--- config.mk ---
export PLATFORM = ihp-sg13g2
export DESIGN_NAME = jmul_seq
export DESIGN_NICKNAME = d
export VERILOG_FILES = /design/src/rtl/jalu_pkg.sv /design/src/rtl/jmul_seq.sv
export SDC_FILE = /design/constraint.sdc
export NUM_CORES = 1
export LEC_CHECK = 0
export ABC_AREA = 1
export ABC_CLOCK_PERIOD_IN_PS = 900
export BUFFER_PORTS_ARGS = -buffer_cell sg13g2_buf_2
export CAP_MARGIN = 30
export CORE_MARGIN = 22
export CORE_UTILIZATION = 38
export CTS_CLUSTER_SIZE = 6
export DETAILED_ROUTE_END_ITERATION = 7
export PLACE_DENSITY = 0.73
export SLEW_MARGIN = 20
export SYNTH_ARGS = -nofsm -noshare
export SYNTH_HDL_FRONTEND = slang
export SYNTH_SLANG_ARGS = --single-unit
--- constraint.sdc ---
create_clock -name wclk -period 0.9 [get_ports wclk]
set_input_delay 0.09 -clock wclk [delete_from_list [all_inputs] [get_ports wclk]]
set_output_delay 0.09 -clock wclk [all_outputs]
set_load 0.005 [all_outputs]
--- src/rtl/jalu_pkg.sv ---
// ---------------------------------------------------------------------------
// jalu_pkg
// Shared definitions for the 8-bit ALU and the blocks that sequence it.
//   - ALU op-select codes (3 bits) as driven on balu_op.
//   - WIDTH: the ALU / operand width.
//   - State encoding for the jmul_seq shift-and-add controller.
// ---------------------------------------------------------------------------
package jalu_pkg;

    localparam int WIDTH = 8;

    // ALU op-select codes
    localparam logic [2:0] OP_ADD = 3'd0;
    localparam logic [2:0] OP_SHR = 3'd1;
    localparam logic [2:0] OP_SHL = 3'd2;
    localparam logic [2:0] OP_NOT = 3'd3;
    localparam logic [2:0] OP_AND = 3'd4;
    localparam logic [2:0] OP_OR  = 3'd5;
    localparam logic [2:0] OP_XOR = 3'd6;

    // jmul_seq controller states
    typedef logic [2:0] jmul_state_t;

    localparam jmul_state_t ST_IDLE = 3'd0;
    localparam jmul_state_t ST_ADD  = 3'd1;
    localparam jmul_state_t ST_SHH  = 3'd2;
    localparam jmul_state_t ST_SHL  = 3'd3;
    localparam jmul_state_t ST_DONE = 3'd4;

endpackage

--- src/rtl/jmul_seq.sv ---
// ---------------------------------------------------------------------------
// jmul_seq
// Multi-cycle 8x8 unsigned shift-and-add multiplier controller. It owns no
// arithmetic: each step drives the external combinational ALU (ADD or SHR)
// and captures its result at the next clock edge. One multiply iteration is
// three states (ADD, SHH, SHL); eight iterations give the 16-bit product in
// {bphi, bplo}.
//
// Handshake: wstart is only looked at while wready=1 (state IDLE). An
// accepted start latches bmcand/bmplier. wdone is a one-cycle pulse while the
// final product is held in {bphi, bplo}; the product stays there until the
// next accepted start.
//
// Ports:
//   wclk, wrst_n      clock (rising edge), async active-low reset
//   wstart            start request
//   bmcand, bmplier   operands, latched on accepted start
//   wready, wdone     idle flag, product-valid pulse
//   bphi, bplo        product high / low byte
//   balu_a, balu_b    ALU operands
//   walu_ci, balu_op  ALU carry-in and op select
//   balu_c, walu_co   ALU result and carry-out
//
// Optional build macro:
//   JMUL_EARLY_EXIT_EN  a start with either operand zero skips the iteration
//                       sequence and goes straight to DONE with a zero
//                       product; no ALU ops are issued for it.
// ---------------------------------------------------------------------------
module jmul_seq
    import jalu_pkg::*;
#(
    parameter int WIDTH = jalu_pkg::WIDTH
) (
    input  logic       wclk,
    input  logic       wrst_n,
    input  logic       wstart,
    input  logic [7:0] bmcand,
    input  logic [7:0] bmplier,
    output logic       wready,
    output logic       wdone,
    output logic [7:0] bphi,
    output logic [7:0] bplo,
    output logic [7:0] balu_a,
    output logic [7:0] balu_b,
    output logic       walu_ci,
    output logic [2:0] balu_op,
    input  logic [7:0] balu_c,
    input  logic       walu_co
);

    localparam int ITER = WIDTH;
    localparam int CW   = $clog2(ITER);

    generate
        if (WIDTH != 8) begin : g_width_check
            $error("jmul_seq: only WIDTH=8 is supported");
        end
    endgenerate

    jmul_state_t   state;
    logic [7:0]    mcand;
    logic          c;       // carry between ADD -> SHH -> SHL
    logic [CW-1:0] cnt;
    logic          skip;    // accepted start needs no iterations

`ifdef JMUL_EARLY_EXIT_EN
    assign skip = (bmcand == 8'd0) || (bmplier == 8'd0);
`else
    assign skip = 1'b0;
`endif

    // -----------------------------------------------------------------------
    // Sequencing and partial-product registers
    // -----------------------------------------------------------------------
    always_ff @(posedge wclk or negedge wrst_n) begin
        if (!wrst_n) begin
            state <= ST_IDLE;
            mcand <= 8'd0;
            c     <= 1'b0;
            cnt   <= '0;
            bphi  <= 8'd0;
            bplo  <= 8'd0;
        end else begin
            case (state)
                ST_IDLE: begin
                    if (wstart) begin
                        mcand <= bmcand;
                        bphi  <= 8'd0;
                        cnt   <= '0;
                        c     <= 1'b0;
                        if (skip) begin
                            bplo  <= 8'd0;
                            state <= ST_DONE;
                        end else begin
                            // multiplier sits in the low byte and is consumed
                            // LSB-first as the product shifts in from above
                            bplo  <= bmplier;
                            state <= ST_ADD;
                        end
                    end
                end
                ST_ADD: begin
                    // the 9th bit of the sum is kept so the following SHR
                    // brings it back in as the new MSB
                    if (bplo[0]) begin
                        bphi <= balu_c;
                        c    <= walu_co;
                    end else begin
                        c    <= 1'b0;
                    end
                    state <= ST_SHH;
                end
                ST_SHH: begin
                    bphi  <= balu_c;
                    c     <= walu_co;   // bit shifted out of the high byte
                    state <= ST_SHL;
                end
                ST_SHL: begin
                    bplo <= balu_c;
                    cnt  <= cnt + 1'b1;
                    if (cnt == CW'(ITER - 1)) begin
                        state <= ST_DONE;
                    end else begin
                        state <= ST_ADD;
                    end
                end
                ST_DONE: begin
                    state <= ST_IDLE;
                end
                default: begin
                    state <= ST_IDLE;
                end
            endcase
        end
    end

    // -----------------------------------------------------------------------
    // Handshake and ALU drive, decoded from the current state
    // -----------------------------------------------------------------------
    always_comb begin
        wready  = (state == ST_IDLE);
        wdone   = (state == ST_DONE);
        balu_a  = 8'd0;
        balu_b  = 8'd0;
        walu_ci = 1'b0;
        balu_op = OP_ADD;
        case (state)
            ST_ADD: begin
                balu_a  = bphi;
                balu_b  = mcand;
                walu_ci = 1'b0;
                balu_op = OP_ADD;
            end
            ST_SHH: begin
                balu_a  = bphi;
                walu_ci = c;
                balu_op = OP_SHR;
            end
            ST_SHL: begin
                balu_a  = bplo;
                walu_ci = c;
                balu_op = OP_SHR;
            end
            default: begin
            end
        endcase
    end

endmodule

## Word-level counts from Yosys, hierarchy flattened

Index checks and enable logic that the tools add are counted.

- Input bits: 28
- Flip-flop bits (word level): 31
- Output and inout port bits: 38
- Word-level logic and storage cells: 40

- Add/sub/neg operators: 1
- Reductions and logical operators: 9
- Equality and inequality tests: 7
- Multiplexer cells: 17

Operators by type and width:

| cell | count |
|---|---|
| $mux 8 | 4 |
| $pmux 8 s2 | 2 |
| $pmux 8 s3 | 1 |
| $pmux 3 s4 | 1 |
| $mux 3 | 3 |
| $eq 3x2->1 const B | 2 |
| $eq 3x3->1 const B | 2 |
| $pmux 3 s2 | 1 |
| $reduce_and 2->1 | 3 |
| $mux 1 | 4 |
| $ne 2x2->1 const B | 2 |
| $reduce_or 2->1 | 2 |
| $add 3x1->3 const B | 1 |
| $eq 3x1->1 const B | 1 |
| $logic_not 3->1 | 1 |
| $pmux 1 s3 | 1 |
| $reduce_and 3->1 | 1 |
| $reduce_bool 3->1 | 1 |
| $reduce_bool 2->1 | 1 |

## Longest topological paths before layout

Gate-level depths: netlist (run 1).

- Word-level depth: 3
- Gate-level depth with buffers: 7
- Depth with buffers taken out: 7

## Worst setup path after synthesis (run 1)

Ideal clock, no wire load.

- Path type: register -> register
- Start point: register state[2]
- End point: register bphi[0]
- Buffers on the path: 1
- Slack: 33 ps
- Library setup time: 119 ps
- Period minus slack after synthesis: 867 ps
- Arrival: 747 ps
- Stages on the path, launching flop included: 8
- Data required time: 781 ps
- Cell sequence: dfrbpq_1 -> nor3_2 -> nand2_2 -> buf_8 -> nand2_2 -> nand2_2 -> nand2_1 -> nand2_1

- Longest elaborated chain between the ends: 3
- Elaborated cells on any way between the ends: 8
- Classes of those cells: eq/ne: 4; mux: 1; reduce/logical: 3

Ends and longest elaborated chain:

| item | RTL line | text |
|---|---|---|
| from (decl) | jmul_seq.sv:60 | `jmul_state_t state;` |
| from (signal assigned) | jmul_seq.sv:77 | `state <= ST_IDLE;` |
| from (signal assigned) | jmul_seq.sv:93 | `state <= ST_DONE;` |
| from (signal assigned) | jmul_seq.sv:98 | `state <= ST_ADD;` |
| $logic_not 3->1 * | n/a |  |
| named net wready | jmul_seq.sv:39 | `output logic wready,` |
| $ne 2x2->1 (no line) or $reduce_bool 3->1 (tied branches) | n/a |  |
| $reduce_and 3->1 (no line) | n/a |  |
| to (signal assigned) | jmul_seq.sv:106 | `bphi <= balu_c;` |
| to (signal assigned) | jmul_seq.sv:114 | `bphi <= balu_c;` |
| to (decl) | jmul_seq.sv:41 | `output logic [7:0] bphi,` |

Mark *: on every way through the listed nets, which the timed path passes. The rest lies on a longest branch.
A chain may end at the register's enable or synchronous reset.

## Final worst setup path (run 1)

- Start point: register state[0]
- End point: output port balu_a[7]

- Longest elaborated chain between the ends: 3
- Elaborated cells on any way between the ends: 5
- Classes of those cells: eq/ne: 3; mux: 1; reduce/logical: 1

Ends and longest elaborated chain:

| item | RTL line | text |
|---|---|---|
| $eq 3x2->1 or $eq 3x1->1 (tied branches) | jmul_seq.sv:147 | `case (state)` |
| $reduce_or 2->1 (no line) | n/a |  |
| $pmux 8 s2 * | jmul_seq.sv:147 |  |
| to (decl) | jmul_seq.sv:43 | `output logic [7:0] balu_a,` |

Every way passes the cells marked *; elsewhere a longest branch is shown, timed or not.

==> out/results.txt, run 1 <==
Outcome = finished, violations left
Failing checks = setup timing
Worst Hold Class = in2reg
Seq/Total Area, Yosys = 53.8%
PwrDens = 1730 mW/mm²
Fin crit period = 1.05 ns
Vert. Die Dim = 130 µm
Synth top area cells = dfrbpq_1 54%, nand2_1 6.7%, o21ai_1 6.4%
Top cell type's share of synthesized area = 53.8%
Internal power = 4810 µW
Crit end category = primary output
Worst endpoint required time = 0.81 ns
Core area = 0.00715 mm²
Share of layout cells above drive strength 1 = 43.7%
Buf/Inv on CP = 3
Rows = 22
Clk_skew = 0.00616 ns
TritonCTS clock tree = done
Post-Syn Area = 0.00283 mm²
Finished Layout Cells = 286
DP Area = 0.00359 mm²
Vias = 1445
Final worst-path cycle share = 117%
Root buffer cell = buf_4
Startpoint Class = flop
CTS Buf Count = 9
Finished Cell Area = 0.00401 mm²
CP Cell Sequence = buf_2, nor3_2, nor2_2, buf_8, o21ai_1, buf_2
Max Cap Viol = 0
I/O pin total = 66
Peak supply drop = 26.8 mV
Worst r2r src = state[1]$_DFFE_PN0P_
First-pass GRT wire length = 10000 µm
GRT overflow = 0
Largest buffer count on any clock path = 2
Max-fanout violation count = 0
Worst Path Arrival = 0.96 ns
Cells after Synth = 174
Final GP Congestion = 0.537
Vias in the first global route = 1511
1st-iter DRT viols = 71
Sum Neg Setup Slack = -4.78 ns
Die Wd = 130 µm
WL final = 6730 µm
R2r setup slk = -0.13 ns
DRT antenna net count = 0
Clock power share = 10.0%
Cell taking the most area after synthesis = dfrbpq_1
Number of remaining DRC errors = 0
CP startpoint = state[0]$_DFFE_PN0P_
Largest net degree at the start of global routing = 9
Critical Path Sink = balu_a[7]
RSZ-0062 raised after global routing = true
Setup violators final = 44
Most frequent cells in the layout = 72 x buf_2, 28 x dfrbpq_1, 27 x buf_1
Switching power total = 2120 µW
N_taps = 0
Clock Sinks = 31
Leak = 0.223 µW
FF+latch count, synth = 31
Switching share of power = 30.5%
CP delay by family, top = buffers and inverters
Worst reg2reg path depth = 9
Crit path kind = reg2out
CP max FO = 7
Worst skew pair latency = 0.22 ns
Drt pass-1 iters = 4
Total track usage = 5.41%
Die area = 0.0170 mm²
Slew Limit Fails = 0
Slowest CP cell = dfrbpq_2
Worst-Margin Slew = 0.197 ns
Initial core utilization = 39.5%
Fmax = 949 MHz
WL/cell = 23.5 µm
Critical path's most frequent cell = buf_2
Dpl ws = -0.0748 ns
Sequential share of power = 44.2%
Total Nets Final = 315
Worst r2r dst = bphi[6]$_DFFE_PN0P_
CP peak stage delay = 0.20 ns
Syn Area/Cell = 16.2 µm²
CP Depth = 6
Warnings, synthesis = 1
Final WS setup = -0.154 ns
Power Total = 6930 µW
Initial antenna violation count = 0
CTS clk-pin slew, worst paths = 0.04 ns
Commonest non-fill, non-tap cell in the layout = buf_2
PortBufs = 63
Drt via density = 5.05
Max_slew headroom = 92.1%
Synth unique cells = 22
H-tree depth = 3
Combinational share of power = 45.8%
Number of inserted diodes = 0
Placed Cells = 259
Hold Violations, Final = 0
DP HPWL = 5260 µm
Area Growth Syn to Fin = 41.9%
## per-stage QoR
step | hold WS [ns] | utilization [%]
floorplan | 0.187 | -
finish | 0.0478 | 56.1
detailed placement | 0.277 | 50.3
CTS | 0.0400 | 53.9
global route | 0.0324 | 56.1
global placement | 0.266 | 50.3
## power by group through the flow
| stage | registers, µW | logic (µW) | clock network, µW |
|---|---|---|---|
| final | 3060 | 3170 | 693 |
| after global placement | 3050 | 2660 | 0 |
| after detailed placement | 3070 | 2700 | 0 |
| after global routing | 3120 | 3510 | 770 |
| after floorplan | 3010 | 1410 | 0 |
| after CTS | 3060 | 2930 | 714 |
## synth_stat cells
| library cell | instances |
|---|---|
| nand3_1 | 11 |
| inv_2 | 2 |
| nor2_1 | 10 |
| a21oi_1 | 11 |
| nor3_1 | 4 |
| a22oi_1 | 1 |
| nand2_1 | 26 |
| nor2b_1 | 9 |
| o21ai_1 | 20 |
| buf_2 | 2 |
| buf_8 | 2 |
| nand2b_1 | 8 |
| nor2_2 | 1 |
| buf_4 | 1 |
| dfrbpq_1 | 31 |
| buf_1 | 2 |
| mux2_1 | 8 |
| nand2_2 | 6 |
| tielo | 1 |
| inv_1 | 15 |
| nor3_2 | 2 |
| inv_4 | 1 |
## worst min path at each step
stage	start	end	slack, ns	cells after the start
finish	balu_c[5]	bphi[5]$_DFFE_PN0P_	0.05	3
global route	balu_c[5]	bphi[5]$_DFFE_PN0P_	0.03	3
CTS	balu_c[4]	bphi[4]$_DFFE_PN0P_	0.04	3
detailed placement	balu_c[7]	bphi[7]$_DFFE_PN0P_	0.28	3
global placement	walu_co	c$_DFFE_PN0P_	0.27	3
floorplan	wrst_n	bphi[0]$_DFFE_PN0P_	0.19	0
## cells by family (layout without fill, tap and decap cells)
kind of cell | count (synthesis) | in the layout | share of synthesized area (%)
compound gates | 32 | 32 | 10.3
buf+inv | 25 | 136 | 7.13
flops | 31 | 31 | 53.8
mux | 8 | 8 | 5.14
other cells | 1 | 2 | 0.257
simple gates | 77 | 77 | 23.4
## metal layers
metal	routed length, µm	track usage (%)
Metal4	76	0.108
Metal2	3380	12.1
Metal5	0	0
Metal3	3270	9.72
## worst min-delay path: stages
cell and delay (ns):
buf_2 0.06, nand3_1 0.04, nand2_1 0.04
## layout make-up
| cell class | count | area, µm² |
|---|---|---|
| Tie cell | 2 | 14.5 |
| Fill cell | 403 | 3140 |
| Clock buffer | 9 | 131 |
| Multi-Input combinational cell | 117 | 1170 |
| Inverter | 18 | 120 |
| Clock inverter | 1 | 5.44 |
| Sequential cell | 31 | 1520 |
| Timing Repair Buffer | 108 | 1040 |
## sequential cells by signal, indices dropped and copies added, names as in the netlist
register / count
bplo: 8
state: 3
c: 1
cnt: 3
bphi: 8
mcand: 8
## repair_timing
item / CTS / global route
setup buffers: 8 / 10
hold buffers: 0 / 0
pin swaps: 4 / 8
endpoints found under the setup margin: 42 / 48
gates resized for setup: 16 / 24
Power figures use the tool's default switching activity.
==> inputs of run 2 (changes only) <==
- ABC_CLOCK_PERIOD_IN_PS: 900 -> 1310
- PLACE_DENSITY: 0.73 -> 0.7
- clock period: 0.9 -> 1.31 ns (I/O delays scaled with it)
==> run 2 against run 1 <==
Effect of this change: the flow now finishes without violations; via count shrank 1.5%; clock skew shrank 0.0031 ns; combinational power shrank 48%; critical path type unchanged; critical endpoint is now balu_a[2]; largest power group is now registers.
==> out/results.txt, run 2 (synthesis results as in run 1) <==
Number of remaining DRC errors = 0
Worst hold slack = 0.0858 ns
Register area = 0.00152 mm²
Core area = 0.00715 mm²
Die area = 0.0170 mm²
Vias = 1424
Initial core utilization = 39.5%
Final GP Congestion = 0.535
Largest net degree at the start of global routing = 9
Fin crit period = 1.22 ns
CTS clk-pin slew, worst paths = 0.04 ns
Vias in the first global route = 1491
# hold bufs at CTS = 0
Most frequent cells in the layout = 63 x buf_2, 29 x dfrbpq_1, 26 x nand2_1
CP peak stage delay = 0.22 ns
First-pass GRT wire length = 10000 µm
Peak supply drop = 6.40 mV
N_taps = 0
Finished Cell Area = 0.00359 mm²
Max-fanout violation count = 0
Top flop regs = bphi: 8 flops, bplo: 8 flops, mcand: 8 flops
Vert. Die Dim = 130 µm
Worst-Margin Slew = 0.243 ns
Initial antenna violation count = 0
Final worst-path cycle share = 93.3%
Multi-input gate area = 0.00110 mm²
Worst endpoint required time = 1.18 ns
Clk_skew = 0.00306 ns
Crit path kind = reg2out
RSZ-0062 raised after global routing = true
Total track usage = 5.56%
Outcome = finished clean
Worst r2r src = state[1]$_DFFE_PN0P_
Clock Sinks = 31
Number of inserted diodes = 0
Max Cap Viol = 0
Worst Hold Class = in2reg
Fmax = 818 MHz
Largest buffer count on any clock path = 2
Max_slew headroom = 90.3%
Drt via density = 5.46
CP max FO = 7
Worst reg2reg path depth = 8
Drt pass-1 iters = 4
Fill cells = 429
Critical Path Sink = balu_a[2]
Final WS setup = 0.0879 ns
CP Cell Sequence = inv_1, nor3_2, nor2_2, buf_1, o21ai_1, buf_2
Area Growth Syn to Fin = 27.2%
DRT antenna net count = 0
Dpl ws = 0.216 ns
Leak = 0.241 µW
WL final = 6640 µm
I/O pin total = 66
PwrDens = 1180 mW/mm²
Total Nets Final = 290
CTS Buf Count = 9
Worst skew pair latency = 0.22 ns
Commonest non-fill, non-tap cell in the layout = buf_2
WL/cell = 25.4 µm
1st-iter DRT viols = 52
Setup violators final = 0
Root buffer cell = buf_4
CP startpoint = state[0]$_DFFE_PN0P_
Slew Limit Fails = 0
Die Wd = 130 µm
PortBufs = 63
H-tree depth = 3
Worst Path Arrival = 1.09 ns
R2r setup slk = 0.17 ns
Crit end category = primary output
DP Area = 0.00341 mm²
Worst r2r dst = bplo[7]$_DFFE_PN0P_
Share of layout cells above drive strength 1 = 33.0%
GRT overflow = 0
DP HPWL = 5350 µm
Hold Violations, Final = 0
Rows = 22
Slowest CP cell = dfrbpq_2
Startpoint Class = flop
TritonCTS clock tree = done
[run 2: layout make-up]
type / count / area share [%]
flip-flops and latches: 31 / 42.4
multi-input cells: 117 / 30.5
repair buffers: 83 / 19.9
clock buffers: 9 / 3.63
inverters: 18 / 2.98
tie cells: 2 / 0.404
clock inverters: 1 / 0.151
[run 2: worst min path at each step]
| stage | startpoint | end | slack [ns] | depth (start not counted) |
|---|---|---|---|---|
| global route | walu_co | c$_DFFE_PN0P_ | 0.07 | 3 |
| CTS | walu_co | c$_DFFE_PN0P_ | 0.08 | 3 |
| floorplan | wrst_n | bphi[0]$_DFFE_PN0P_ | 0.23 | 0 |
| detailed placement | bphi[1]$_DFFE_PN0P_ | bphi[1]$_DFFE_PN0P_ | 0.29 | 2 |
| finish | walu_co | c$_DFFE_PN0P_ | 0.09 | 3 |
| global placement | cnt[2]$_DFFE_PN0P_ | state[2]$_DFFE_PN0P_ | 0.29 | 2 |
[run 2: power by group]
group          switching [µW]  internal [µW]
Clock                     224            253
Combinational             886            757
Sequential                194           1910
Total                    1310           2920
[run 2: what timing repair did]
action,in CTS,in global routing
pin swaps,0,2
setup endpoints to repair,4,6
setup buffers,1,5
resized for setup,0,2
[run 2: per-stage QoR]
step           utilization (%)  total power [µW]  TNS [ns]  cells
6_report                  50.3              4220         0    261
5_1_grt                   50.3              4530   -0.0217    261
4_1_cts                   49.7              4230         0    256
3_5_place_dp              47.7              3740         0    245
3_3_place_gp              47.7              3700         0    245
2_1_floorplan                -              3040         0    175
[run 2: layer usage]
metal / vias up / GRT usage [%] / routed length (µm)
Metal1: 764 / - / -
Metal2: 628 / 13.1 / 3300
Metal3: 30 / 9.53 / 3190
Metal4: 2 / 0 / 136
Metal5: - / 0 / 3
[run 2: critical path: cells and delay by family, from the launching register on]
kind / cells / cell delay, ns
AO/OA/AOI/OAI: 1 / 0.11
buffers and inverters: 3 / 0.28
flip-flops: 1 / 0.22
AND/OR/NAND/NOR: 2 / 0.27
